--- src/rtl/pic_fetch_unit.sv ---
// pic_fetch_unit: PIC10F200 instruction-fetch stage.
// Holds the program counter, the circular return stack and the instruction
// register, and steps them from the controller's PC, stack and IR strobes.
module pic_fetch_unit #(
    parameter int unsigned     PC_W        = 9,
    parameter int unsigned     IR_W        = 12,
    parameter int unsigned     STACK_DEPTH = 2,
    parameter logic [PC_W-1:0] RESET_VEC   = '0,
    localparam int unsigned    SP_W        = (STACK_DEPTH > 1) ? $clog2(STACK_DEPTH) : 1
) (
    input  logic              clk,
    input  logic              rst,
    input  logic              pc_inc,
    input  logic              pc_load,
    input  logic              pc_mux_sel,
    input  logic              ir_load,
    input  logic              stack_load,
    input  logic              stack_inc,
    input  logic              stack_dec,
    input  logic [IR_W-1:0]   rom_data,
    output logic [PC_W-1:0]   rom_addr,
    output logic [PC_W-1:0]   pc,
    output logic [IR_W-1:0]   ir_bus,
    output logic [PC_W-1:0]   stack_top,
    output logic [SP_W-1:0]   sp,
    output logic              stack_ovf,
    output logic              stack_unf
);

    localparam logic [2:0]      GOTO_OP = 3'b101;
    localparam logic [SP_W-1:0] SP_MAX  = SP_W'(STACK_DEPTH - 1);

    logic [PC_W-1:0] stack_mem [STACK_DEPTH];

    logic            is_goto;
    logic [PC_W-1:0] literal_pc;
    logic [PC_W-1:0] pc_next;
    logic [SP_W-1:0] sp_next;
    logic            ovf_next;
    logic            unf_next;

    // Combinational views: ROM is addressed straight from the PC, stack top is an async read
    assign rom_addr  = pc;
    assign stack_top = stack_mem[sp];

    // GOTO carries a 9-bit target; CALL only 8 bits, so its page bit is forced low
    always_comb begin
        is_goto    = (ir_bus[IR_W-1 -: 3] == GOTO_OP);
        literal_pc = is_goto ? PC_W'(ir_bus[8:0]) : PC_W'({1'b0, ir_bus[7:0]});
    end

    // Next PC: load beats increment beats hold; increment wraps silently
    always_comb begin
        pc_next = pc;
        if (pc_load) begin
            pc_next = pc_mux_sel ? literal_pc : stack_top;
        end else if (pc_inc) begin
            pc_next = pc + PC_W'(1);
        end
    end

    // Stack pointer steps modulo depth; wrapping either way latches a sticky flag
    always_comb begin
        sp_next  = sp;
        ovf_next = stack_ovf;
        unf_next = stack_unf;
        if (stack_inc && !stack_dec) begin
            sp_next = (sp == SP_MAX) ? '0 : sp + SP_W'(1);
            if (sp == SP_MAX) begin
                ovf_next = 1'b1;
            end
        end else if (stack_dec && !stack_inc) begin
            sp_next = (sp == '0) ? SP_MAX : sp - SP_W'(1);
            if (sp == '0) begin
                unf_next = 1'b1;
            end
        end
    end

    // PC, IR, stack pointer and flag registers
    always_ff @(posedge clk) begin
        if (rst) begin
            pc        <= RESET_VEC;
            ir_bus    <= '0;
            sp        <= '0;
            stack_ovf <= 1'b0;
            stack_unf <= 1'b0;
        end else begin
            pc        <= pc_next;
            sp        <= sp_next;
            stack_ovf <= ovf_next;
            stack_unf <= unf_next;
            if (ir_load) begin
                ir_bus <= rom_data;
            end
        end
    end

    // Return stack: writes the pre-edge PC into the pre-edge slot
    always_ff @(posedge clk) begin
        if (rst) begin
            for (int i = 0; i < int'(STACK_DEPTH); i++) begin
                stack_mem[i] <= '0;
            end
        end else if (stack_load) begin
            stack_mem[sp] <= pc;
        end
    end

endmodule

--- config.mk ---
export PLATFORM = ihp-sg13g2
export DESIGN_NAME = pic_fetch_unit
export DESIGN_NICKNAME = d
export VERILOG_FILES = /design/src/rtl/pic_fetch_unit.sv
export SDC_FILE = /design/constraint.sdc
export NUM_CORES = 1
export LEC_CHECK = 0
export ABC_AREA = 1
export BUFFER_PORTS_ARGS = -buffer_cell sg13g2_buf_2
export CAP_MARGIN = 15
export CORE_MARGIN = 22
export CORE_UTILIZATION = 50
export CTS_BUF_LIST = sg13g2_buf_16
export CTS_CLUSTER_SIZE = 5
export DETAILED_ROUTE_END_ITERATION = 8
export PLACE_DENSITY = 0.77
export SLEW_MARGIN = 20
export SYNTH_ARGS = -nofsm -noshare
export SYNTH_HDL_FRONTEND = slang
export SYNTH_SLANG_ARGS = --single-unit
--- constraint.sdc ---
create_clock -name clk -period 1.11 [get_ports clk]
set_input_delay 0.1665 -clock clk [delete_from_list [all_inputs] [get_ports clk]]
set_output_delay 0.1665 -clock clk [all_outputs]
set_load 0.005 [all_outputs]
# Yosys cells after proc, flatten, opt, wreduce, memory -nomap -nowiden
# Memory sizes are Yosys's and may differ from the RTL's. A register that Yosys moved wholly into a read port is not among the register bits.
# Cells that the tools add are included.
[totals]
register_bits = 24
mem_bits_rw = 18
inputBits = 21
out_inout_bits = 42
memories = 1
[mem_list]
columns = ["name", "words", "word_bits", "rd", "rd_ports_with_merged_regs", "write_ports", "line_no", "rtl"]
rows = [
  ["stack_mem", 2, 9, 1, 1, 2, "33", "logic [PC_W-1:0] stack_mem [STACK_DEPTH];"],
]
[classes]
n_addsub = 3
n_eq_ne = 1
mux = 18
bitwise_logic = 2
reduce_logical = 9
[ops]
columns = ["cell", "n"]
rows = [
  ["9-bit two-way mux", 5],
  ["1-bit two-way mux", 13],
  ["9-bit by 1-bit adder with 9-bit output, second input constant", 1],
  ["9-bit OR reduction", 1],
  ["2-bit nonzero test", 2],
  ["3-bit equality test, second input constant", 1],
  ["3-bit AND reduction", 1],
  ["1-bit logical AND", 2],
  ["1-bit logical NOT", 2],
  ["1-bit inverter", 2],
  ["2-bit AND reduction", 1],
  ["1-bit adder, second input constant", 1],
  ["1-bit subtractor, second input constant", 1],
]

# Longest topological paths before layout
# Gate-level depths: netlist of the first run.
[depth]
word_depth = 6
mapped_depth = 8
ltp_nobuf = 8

# Worst setup path after synthesis of the first run
# Ideal clock, no wire load.
[synth_path]
path_type = "reg-to-reg"
start = "register pc[1]"
end = "register pc[8]"
arrival_time_ns = 0.789
setup_slack_ns = 0.203
path_stages_with_launch = 9
path_buffers = 0
synth_period_minus_slack_ns = 0.907
cell_sequence = "dfrbpq_1 > nand2_2 > nor3_2 > nand3_1 > nor2_2 > nand2_2 > nand2_1 > nand2_1 > nor2b_1"
[synth_via]
elab_chain_len = 3
[synth_lines]
columns = ["item", "line_no", "rtl"]
rows = [
  ["start: declaration", "22", "output logic [PC_W-1:0] pc,"],
  ["start signal: assignment", "89", "pc <= pc_next;"],
  ["9-bit by 1-bit adder with 9-bit output", "58", "pc_next = pc + PC_W'(1);"],
  ["9-bit two-way mux", "57", "end else if (pc_inc) begin"],
  ["9-bit two-way mux", "55", "if (pc_load) begin"],
]
# Every way passes these cells. The select of a mux whose other input is x is not followed.
# A chain may end at the register's enable or synchronous reset.

==> impl_results.md, run 1 <==
- Vias in the first global route: 1,992
- Worst Max-Slew Pin Slew: 0.1801 ns
- Via Count: 1,888
- Worst Path Buf+Inv: 4
- Nets: 387
- Post-synth cell types: 26
- Ports: 63
- TritonCTS Buffers: 9
- Commonest cells after routing, fill and taps aside: 65 x buf_2, 50 x o21ai_1, 43 x tiehi
- CP endpoint kind: output pin
- Grt total ovfl: 0
- Clk sink count: 43
- Largest area contributor in the netlist: dfrbpq_1
- Post-route cell area: 5191 µm²
- DRT antenna net count: 0
- Critical-path cell list: buf_1, inv_1, o21ai_1, inv_1, buf_2
- FF-to-FF path depth: 8
- # fillers: 393
- Max-fanout violation count: 0
- Gr usage total: 0.06766
- Clock Latency Late Sink: 0.16 ns
- Synthesis warning total: 1
- Largest cells by area after synthesis: dfrbpq_1 53%, o21ai_1 11%, a21oi_1 8.5%
- Hold_ws: 0.1737 ns
- Setup CP Type: reg2out
- Synth Instances: 253
- CP peak stage delay: 0.22 ns
- Flops & latches, synth: 43
- Family with the most delay on the worst path: buffers and inverters
- CTS tree: done
- CORE AREA: 7720 µm²
- Mapped cell area: 3959 µm²
- First-pass GRT wire length: 12.94 mm
- Critical Path Stages: 5
- Area fraction of the dominant cell type after synthesis: 0.5321
- CP most frequent cell: inv_1
- 1st-iter DRT viols: 102
- Unrepaired setup endpoints after global routing: false
- Via density: 5.117
- Synthesized area per cell: 15.65 µm²
- Hold buffer count at CTS: 0
- Die X-Extent: 133.0 µm
- Static leakage: 0.1900 µW
- Largest net degree at the start of global routing: 9
- Utilization after layout: 0.6724
- Arr. time, crit path: 0.87 ns
- Hold Crit Depth: 3
- Area growth, synth to finish: 31.12%
- Cell Pwr Density: 817.3 nW/µm²
- Final Skew: 0.002595 ns
- Area of the die: 17,690 µm²
- I/O Buffers: 62
- Final hold viol count: 0
- Clock buffer depth: 2
- Worst setup SP type: flop
- Maximum clock frequency: 968.8 MHz
- Die Ht: 133.0 µm
- # H-tree levels: 3
- IR drop worst, VDD: 9.596 mV
- Average wire per standard cell: 22.63 µm
- 1st-pass router iterations: 4
- Clock period minus worst slack: 1.032 ns
- Sequential share of the synthesized area: 0.5321
- Final setup vio count: 0
- GP Congestion: 0.5467
- CTS root buffer: buf_16
- Class of the worst hold path: in2reg
- CP max stage cell: dfrbpq_2
- Tap cell count: 0
- Final critical-path share of the clock period: 0.9299
- R2R setup slack: 0.11 ns
- Max Slew Vio Count: 0
- Status: complete, no violations
- Reg clk slew, reported paths: 0.02 ns
- Commonest non-fill, non-tap cell in the layout: buf_2
- Max Cap Viol: 0
- Max_slew headroom: 0.9282
- Final WL: 8.349 mm
- Crit-path max FO: 7
- Row count: 23
- Final TNS setup: 0 ns
- Placed Area: 4748 µm²
- # diodes: 0
- Crit path required time: 0.94 ns
- Initial antenna violation count: 0
- Share of layout cells above drive strength 1: 0.2304
- Starting density of the core: 0.5128
- DRC errors left: 0
- DP Wirelength: 6.663 mm
-- kinds of logic after synthesis --
logic type             synth area share
AO/OA/AOI/OAI                    0.2094
AND/OR/NAND/NOR                  0.1201
buffers and inverters            0.1054
flip-flops                       0.5321
multiplexers                    0.02750
XOR/XNOR                       0.003666
other                          0.001833
-- sequential cells by signal, indices dropped and copies added, names as in the netlist, named ones only --
signal / count
pc: 9
sp: 1
stack_ovf: 1
ir_bus: 12
stack_unf: 1
stack_mem: 18
-- timing repair --
action / CTS / global route
resized for setup: 1 / 1
pin swaps: 0 / 0
setup endpoints to repair: 1 / 1
setup buffers: 0 / 0
-- worst paths after layout --
path | startpoint | to
worst min register to register | stack_mem[0][8] | stack_mem[0][8]
worst min-delay path | rom_data[10] | ir_bus[10]
worst max register to register | pc[3] | pc[8]
worst max-delay path | flop | stack_top[1]
-- metrics by stage --
stage	total power, µW	instances	worst slack [ns]
after floorplan	2440	295	0.2030
after global placement	2573	355	0.1395
after detailed placement	2582	355	0.1124
after CTS	4267	369	0.05494
after global routing	4369	369	0.008090
final	4243	369	0.07777
-- area by class of cell --
type	instances	area, µm²	share of cell area
Sequential cell	43	2108	0.4062
Inverter	37	225.0	0.04334
Tie cell	43	312.1	0.06012
Multi-Input combinational cell	155	1433	0.2761
Clock buffer	9	408.2	0.07864
Timing Repair Buffer	77	676.8	0.1304
Clock inverter	5	27.22	0.005243
-- metal layers --
layer,global-route usage,up-vias,wire length (µm),share of wire
Metal5,0,-,0,0
Metal4,0,0,154,0.018
Metal3,0.09982,32,3462,0.41
Metal2,0.1812,811,4732,0.57
Metal1,-,1045,-,-
-- synth_stat cells --
cell type and instances:
nand3_1 4, buf_1 13, nor3_2 1, nand2_1 39
dfrbpq_1 43, inv_8 1, xnor2_1 1, nor2_2 1
buf_16 1, nand4_1 2, mux2_1 6, a21o_1 2
nand3b_1 2, nand2_2 2, o21ai_1 50, nor2b_1 3
inv_1 32, nor2_1 2, tiehi 1, nand2b_1 2
a21oi_1 37, a221oi_1 1, inv_2 3, buf_8 1
inv_4 1, buf_4 2
-- report_power, final --
part / internal (µW) / total, µW / switching [µW]
sequential: 2200 / 2250 / 45.0
combinational: 136 / 326 / 189
clock: 1190 / 1670 / 481
-- worst register-to-register path, stage delays in order (launching register included) --
cell	delay (ns)
dfrbpq_1	0.22
inv_2	0.07
nor3_2	0.14
nand3_1	0.17
nor2_2	0.08
nand2_2	0.05
nand2_1	0.04
nand2_1	0.05
nor2b_1	0.07
No activity file was read; power rests on OpenSTA's default activity.
==> run 2: changes to the inputs <==
CORE_MARGIN = 20   (was 22)
==> run 2 against run 1 <==
Against the previous run: first-iteration DRC count fell by 27%; cell count rose by 0.54%; combinational power rose by 2%; critical path type is now reg2reg; critical endpoint is now pc[6]; highest routed layer unchanged.
==> impl_results.md, run 2 (synthesized netlist as in run 1, its figures left out) <==
- Status: complete, no violations (unchanged)
- # diodes: 0 (unchanged)
- Clk sink count: 43 (unchanged)
- First-pass GRT wire length: 12.59 mm (was 12.94 mm)
- Max-fanout violation count: 0 (unchanged)
- Initial antenna violation count: 0 (unchanged)
- Clock buffer depth: 2 (unchanged)
- Reg clk slew, reported paths: 0.02 ns (about the same)
- Top flop regs: stack_mem x18, ir_bus x12, pc x9 (unchanged)
- Share of layout cells above drive strength 1: 0.2291 (was 0.2304)
- CP max stage cell: dfrbpq_1 (was dfrbpq_2)
- CTS tree: done (unchanged)
- DP Wirelength: 6.573 mm (was 6.663 mm)
- Final hold viol count: 0 (unchanged)
- Via density: 5.194 (was 5.117)
- Biggest register: stack_mem (unchanged)
- Class of the worst hold path: in2reg (unchanged)
- Fin worst setup slack: 0.08375 ns (was 0.07777 ns)
- Arr. time, crit path: 1.06 ns (was 0.87 ns)
- CORE AREA: 7385 µm² (was 7720 µm²)
- CP peak stage delay: 0.21 ns (was 0.22 ns)
- Via Count: 1,927 (was 1,888)
- Final setup vio count: 0 (unchanged)
- Gr usage total: 0.07054 (was 0.06766)
- Starting density of the core: 0.5361 (was 0.5128)
- Clock Latency Late Sink: 0.16 ns (about the same)
- Ports: 63 (unchanged)
- Crit-path max FO: 4 (was 7)
- Worst Path Buf+Inv: 1 (was 4)
- IR drop worst, VDD: 11.26 mV (was 9.596 mV)
- 1st-pass router iterations: 4 (unchanged)
- Crit path required time: 1.15 ns (was 0.94 ns)
- Family with the most delay on the worst path: simple AND/OR/NAND/NOR gates (was buffers and inverters)
- Max Slew Vio Count: 0 (unchanged)
- Vias in the first global route: 1,991 (was 1,992)
- CP most frequent cell: nand3_1 (was inv_1)
- Commonest cells after routing, fill and taps aside: 65 x buf_2, 50 x o21ai_1, 43 x dfrbpq_1, 43 x tiehi, 39 x nand2_1 (was 65 x buf_2, 50 x o21ai_1, 43 x tiehi)
- Final critical-path share of the clock period: 0.9245 (was 0.9299)
- Maximum clock frequency: 974.4 MHz (was 968.8 MHz)
- Area of the die: 16,640 µm² (was 17,690 µm²)
- 1st-iter DRT viols: 74 (was 102)
- Static leakage: 0.1671 µW (was 0.1900 µW)
- Commonest non-fill, non-tap cell in the layout: buf_2 (unchanged)
- Max Cap Viol: 0 (unchanged)
- Worst Max-Slew Pin Slew: 0.2128 ns (was 0.1801 ns)
- DR WL Metal4: 216 µm (was 154 µm)
- Die X-Extent: 129.0 µm (was 133.0 µm)
- GP Congestion: 0.5447 (was 0.5467)
- Max reg flops: 18 (unchanged)
- # H-tree levels: 3 (unchanged)
- Final TNS setup: 0 ns (unchanged)
- Row count: 22 (was 23)
- Worst setup SP type: flop (unchanged)
- Nets: 389 (was 387)
- I/O Buffers: 62 (unchanged)
- DRC errors left: 0 (unchanged)
- Grt total ovfl: 0 (unchanged)
- Average wire per standard cell: 22.31 µm (was 22.63 µm)
- DR WL Metal3: 3.859 mm (was 3.462 mm)
- Largest net degree at the start of global routing: 9 (unchanged)
- Area growth, synth to finish: 31.62% (was 31.12%)
- Die Ht: 129.0 µm (was 133.0 µm)
- Tap cell count: 0 (unchanged)
- Metal2 wire length: 4.200 mm (was 4.732 mm)
- Final Skew: 0.002993 ns (was 0.002595 ns)
- Cell Pwr Density: 816.3 nW/µm² (was 817.3 nW/µm²)
- CP endpoint kind: flop (was output pin)
- TritonCTS Buffers: 9 (unchanged)
- Setup CP Type: reg2reg (was reg2out)
- CTS root buffer: buf_16 (unchanged)
- Top Layer Used: Metal4 (unchanged)
- Hold buffer count at CTS: 0 (unchanged)
- # fillers: 372 (was 393)
- Clock period minus worst slack: 1.026 ns (was 1.032 ns)
- Final WL: 8.277 mm (was 8.349 mm)
- DRT antenna net count: 0 (unchanged)
- Pre-CTS setup slack: 0.1113 ns (was 0.1124 ns)
- Max_slew headroom: 0.9151 (was 0.9282)
- Critical-path cell list: nand2_2, nor3_2, nand3_1, buf_1, nand2_1, nand3_1, a21oi_1 (was buf_1, inv_1, o21ai_1, inv_1, buf_2)
-- run 2: changes by cell type in the layout (fill, tap and decap cells not counted), sizes merged --
| cell | previous run | this run |
|---|---|---|
| buf | 86 | 88 |
-- run 2: final timing paths --
check	end	cells after the start	from	slack [ns]
worst max-delay path	pc[6]	7	pc[0]	0.08
worst min-delay path	ir_bus[8]	3	rom_data[8]	0.18
worst max register to register	pc[6]	7	pc[0]	0.08
worst min register to register	stack_mem[0][8]	2	stack_mem[0][8]	0.29
-- run 2: area by class of cell --
type	instances	area, µm²	share of cell area
inverter	37	225.0	0.04318
clock buffer	9	408.2	0.07834
tie	43	312.1	0.05989
timing repair buffer	79	698.5	0.1341
sequential	43	2107	0.4042
clock inverter	5	27.22	0.005223
multi-input combinational	155	1433	0.2751
-- run 2: metal layers --
| layer | track usage | vias to the layer above |
|---|---|---|
| Metal2 | 0.1713 | 835 |
| Metal4 | 0.0008596 | 0 |
| Metal5 | 0 | - |
| Metal3 | 0.1163 | 43 |
| Metal1 | - | 1049 |
-- run 2: power by group --
group | total [µW] | internal [µW] | switching (µW)
registers | 2240 | 2200 | 41.0
logic | 334 | 139 | 195
clock network | 1680 | 1190 | 489
-- run 2: stage by stage --
| step | area (µm²) | total power, µW | hold slack, ns | util | instances |
|---|---|---|---|---|---|
| 2_1_floorplan | 4264 | 2440 | 0.2192 | - | 295 |
| 3_3_place_gp | 4748 | 2577 | 0.2753 | 0.6430 | 355 |
| 3_5_place_dp | 4748 | 2585 | 0.2852 | 0.6430 | 355 |
| 4_1_cts | 5184 | 4272 | 0.1715 | 0.7020 | 369 |
| 5_1_grt | 5211 | 4375 | 0.1797 | 0.7057 | 371 |
| 6_report | 5211 | 4254 | 0.1783 | 0.7057 | 371 |
-- run 2: what timing repair did --
| action | 4_1_cts | 5_1_grt |
|---|---|---|
| setup buffers | 0 | 2 |
| setup endpoints to repair | 0 | 2 |
| gates resized for setup | 0 | 2 |
-- run 2: worst min-delay path: cells and delay by family --
family / cells / cell delay (ns)
compound gates: 1 / 0.05
buf+inv: 2 / 0.09
==> run 3: changes to the inputs <==
ABC_AREA = 0   (was 1)
CORE_MARGIN = 30   (was 20)
==> run 3 against run 2 <==
Against the previous run: die area rose by 35%; combinational power decreased by 3%; synthesized cell count fell by 9.5%; sequential power is essentially flat; non-clock buffer count grew 11; highest routed layer unchanged; wire length up 2.9%; clock skew decreased by 0.0014 ns; cell area increased by 2.9%; clock-buffer cell count is the same; sequential share of layout area decreased by 1.1 points; critical path depth is 4 lower.
==> impl_results.md, run 3 <==
- CP max stage cell: dfrbpq_1 (unchanged)
- Via density: 5.087 (was 5.194)
- # fillers: 393 (was 372)
- CP endpoint kind: output pin (was flop)
- Average wire per standard cell: 23.99 µm (was 22.31 µm)
- CTS tree: done (unchanged)
- Biggest register: stack_mem (unchanged)
- Share of layout cells above drive strength 1: 0.2282 (was 0.2291)
- TritonCTS Buffers: 9 (unchanged)
- Max reg flops: 18 (unchanged)
- Initial antenna violation count: 0 (unchanged)
- CORE AREA: 7762 µm² (was 7385 µm²)
- Flops & latches, synth: 43 (unchanged)
- Family with the most delay on the worst path: buffers and inverters (was simple AND/OR/NAND/NOR gates)
- # H-tree levels: 3 (unchanged)
- Setup CP Type: reg2out (was reg2reg)
- Switching power: 679.7 µW (was 724.7 µW)
- Die X-Extent: 149.6 µm (was 129.0 µm)
- Max-fanout violation count: 0 (unchanged)
- Largest cells by area after synthesis: dfrbpq_1 52%, mux2_1 11%, nand2_1 6.1% (was dfrbpq_1 53%, o21ai_1 11%, a21oi_1 8.5%)
- Crit path required time: 0.94 ns (was 1.15 ns)
- Final setup vio count: 0 (unchanged)
- CP most frequent cell: buf_2 (was nand3_1)
- Nets: 373 (was 389)
- Finished Layout Cells: 355 (was 371)
- Critical-path cell list: buf_2, mux2_1, buf_2 (was nand2_2, nor3_2, nand3_1, buf_1, nand2_1, nand3_1, a21oi_1)
- Via Count: 1,806 (was 1,927)
- Area growth, synth to finish: 33.53% (was 31.62%)
- Final hold viol count: 0 (unchanged)
- DRC errors left: 0 (unchanged)
- Synthesis warning total: 1 (unchanged)
- Cell Pwr Density: 787.4 nW/µm² (was 816.3 nW/µm²)
- Top flop regs: stack_mem x18, ir_bus x12, pc x9 (unchanged)
- Synthesized area per cell: 17.53 µm² (was 15.65 µm²)
- Int Power: 3542 µW (was 3529 µW)
- Commonest non-fill, non-tap cell in the layout: buf_2 (unchanged)
- Placed Instances: 341 (was 355)
- First-pass GRT wire length: 12.76 mm (was 12.59 mm)
- Mapped cell area: 4015 µm² (was 3959 µm²)
- Max Slew Vio Count: 0 (unchanged)
- Worst Max-Slew Pin Slew: 0.1962 ns (was 0.2128 ns)
- Reg power frac: 0.528 (was 0.527)
- Worst setup SP type: flop (unchanged)
- Die Ht: 149.6 µm (was 129.0 µm)
- Max Cap Viol: 0 (unchanged)
- Resized Gates After CTS: 0 (unchanged)
- Synth Instances: 229 (was 253)
- Final Skew: 0.001614 ns (was 0.002993 ns)
- Clock buffer depth: 2 (unchanged)
- 1st-iter DRT viols: 65 (was 74)
- Ports: 63 (unchanged)
- Area of the die: 22,380 µm² (was 16,640 µm²)
- Worst Path Buf+Inv: 2 (was 1)
- Crit-path max FO: 6 (was 4)
- Final WL: 8.516 mm (was 8.277 mm)
- Final TNS setup: 0 ns (unchanged)
- Clk sink count: 43 (unchanged)
- Sequential share of the synthesized area: 0.5246 (was 0.5321)
- GP Congestion: 0.5389 (was 0.5447)
- 1st-pass router iterations: 4 (unchanged)
- I/O Buffers: 62 (unchanged)
- Max_slew headroom: 0.9218 (was 0.9151)
- Clock period minus worst slack: 1.026 ns (about the same)
- Arr. time, crit path: 0.86 ns (was 1.06 ns)
- DP Wirelength: 6.985 mm (was 6.573 mm)
- Ys flop type: dfrbpq_1 (unchanged)
- Clock Latency Late Sink: 0.16 ns (about the same)
- Gr usage total: 0.05321 (was 0.07054)
- Commonest cells after routing, fill and taps aside: 67 x buf_2, 43 x dfrbpq_1, 43 x tiehi (was 65 x buf_2, 50 x o21ai_1, 43 x dfrbpq_1, 43 x tiehi, 39 x nand2_1)
- Tap cell count: 0 (unchanged)
- CTS root buffer: buf_16 (unchanged)
- Area fraction of the dominant cell type after synthesis: 0.5246 (was 0.5321)
- Class of the worst hold path: in2reg (unchanged)
- IR drop worst, VDD: 13.47 mV (was 11.26 mV)
- DR WL Metal4: 54 µm (was 216 µm)
- Largest area contributor in the netlist: dfrbpq_1 (unchanged)
- Final critical-path share of the clock period: 0.9247 (was 0.9245)
- Post-synth cell types: 24 (was 26)
- Row count: 23 (was 22)
- DR WL Metal3: 3.981 mm (was 3.859 mm)
- Largest net degree at the start of global routing: 9 (unchanged)
- Reg clk slew, reported paths: 0.02 ns (about the same)
- Metal2 wire length: 4.481 mm (was 4.200 mm)
- Starting density of the core: 0.5173 (was 0.5361)
- Combinational power share: 0.077 (was 0.079)
- DRT antenna net count: 0 (unchanged)
- Grt total ovfl: 0 (unchanged)
- Clock power frac: 0.396 (was 0.395)
- # diodes: 0 (unchanged)
- Maximum clock frequency: 974.3 MHz (was 974.4 MHz)
- Sw frac: 0.1610 (was 0.1704)
- Hold buffer count at CTS: 0 (unchanged)
- Unrepaired setup endpoints after global routing: false
- Static leakage: 0.1798 µW (was 0.1671 µW)
- Top-count cell post-synth: dfrbpq_1 (was o21ai_1)
- Setup repair bufs after CTS: 0 (unchanged)
- Status: complete, no violations (unchanged)
- CP peak stage delay: 0.23 ns (was 0.21 ns)
- Vias in the first global route: 1,929 (was 1,991)
- Post-synth top cells: 43 x dfrbpq_1, 34 x nand2_1, 24 x mux2_1 (was 50 x o21ai_1, 43 x dfrbpq_1, 39 x nand2_1)
run 3: cell count changes in the layout (fill, tap and decap cells not counted), moves of 4 or more:
cell      change
nand3_1       +4
a21oi_1      -18
xor2_1        +4
buf_1        +10
inv_1        -27
nor2_1        +7
nor2b_1       +8
nand2b_1     +14
nand2_1       -5
o21ai_1      -33
mux2_1       +18
run 3: power groups by stage:
stage,Combinational [µW],Clock (µW),Sequential [µW]
2_1_floorplan,195,0,2240
3_3_place_gp,320,0,2240
3_5_place_dp,324,0,2240
4_1_cts,326,1700,2230
5_1_grt,358,1740,2230
6_report,323,1670,2230
run 3: cell type report:
class                   count  area (µm²)  share of cell area
clock buffers               9       408.2             0.07614
clock inverters             5       27.22            0.005076
inverters                   5       27.22            0.005076
multi-input cells         160        1706              0.3181
flip-flops and latches     43        2107              0.3929
tie cells                  43       312.1             0.05821
repair buffers             90       774.7              0.1445
run 3: metal layers:
| metal | vias up | track usage | part of all wire |
|---|---|---|---|
| Metal1 | 1000 | - | - |
| Metal2 | 788 | 0.1268 | 0.53 |
| Metal3 | 18 | 0.08991 | 0.47 |
| Metal4 | 0 | 0 | 0.0063 |
| Metal5 | - | 0 | 0 |
run 3: tightest hold or removal path, cell delays in order:
cell     delay [ns]
buf_2          0.06
nand2_1        0.03
a21oi_1        0.05
run 3: cell families (layout without fill, tap and decap cells):
logic type                after synthesis  after routing  synth area share
AOI/OAI and AO/OA                      35             35           0.07908
xor gates and xnor gates                8              8           0.02892
buffers and inverters                  25            109           0.04880
DFF                                    43             43            0.5246
muxes                                  27             27            0.1234
other                                   1             43          0.001808
and+or+nand+nor                        90             90            0.1934
run 3: path summary, 6_finish.rpt:
| check | startpoint | endpoint | slack [ns] | depth (start not counted) |
|---|---|---|---|---|
| hold reg to reg | stack_ovf | stack_ovf | 0.29 | 2 |
| setup / recovery | flop | stack_top[2] | 0.08 | 3 |
| setup reg to reg | flop | pc[4] | 0.11 | 5 |
| hold / removal | rom_data[0] | ir_bus[0] | 0.18 | 3 |
run 3: metrics by stage:
step / hold WS [ns] / power [µW] / cell area (µm²) / utilization / setup WS, ns
after floorplan: 0.2668 / 2432 / 4320 / - / 0.1860
after global placement: 0.2837 / 2563 / 4926 / 0.6346 / 0.1307
after detailed placement: 0.2788 / 2568 / 4926 / 0.6346 / 0.1362
after CTS: 0.1696 / 4252 / 5362 / 0.6907 / 0.05819
after global routing: 0.1788 / 4333 / 5362 / 0.6907 / 0.03104
final: 0.1816 / 4222 / 5362 / 0.6907 / 0.08361
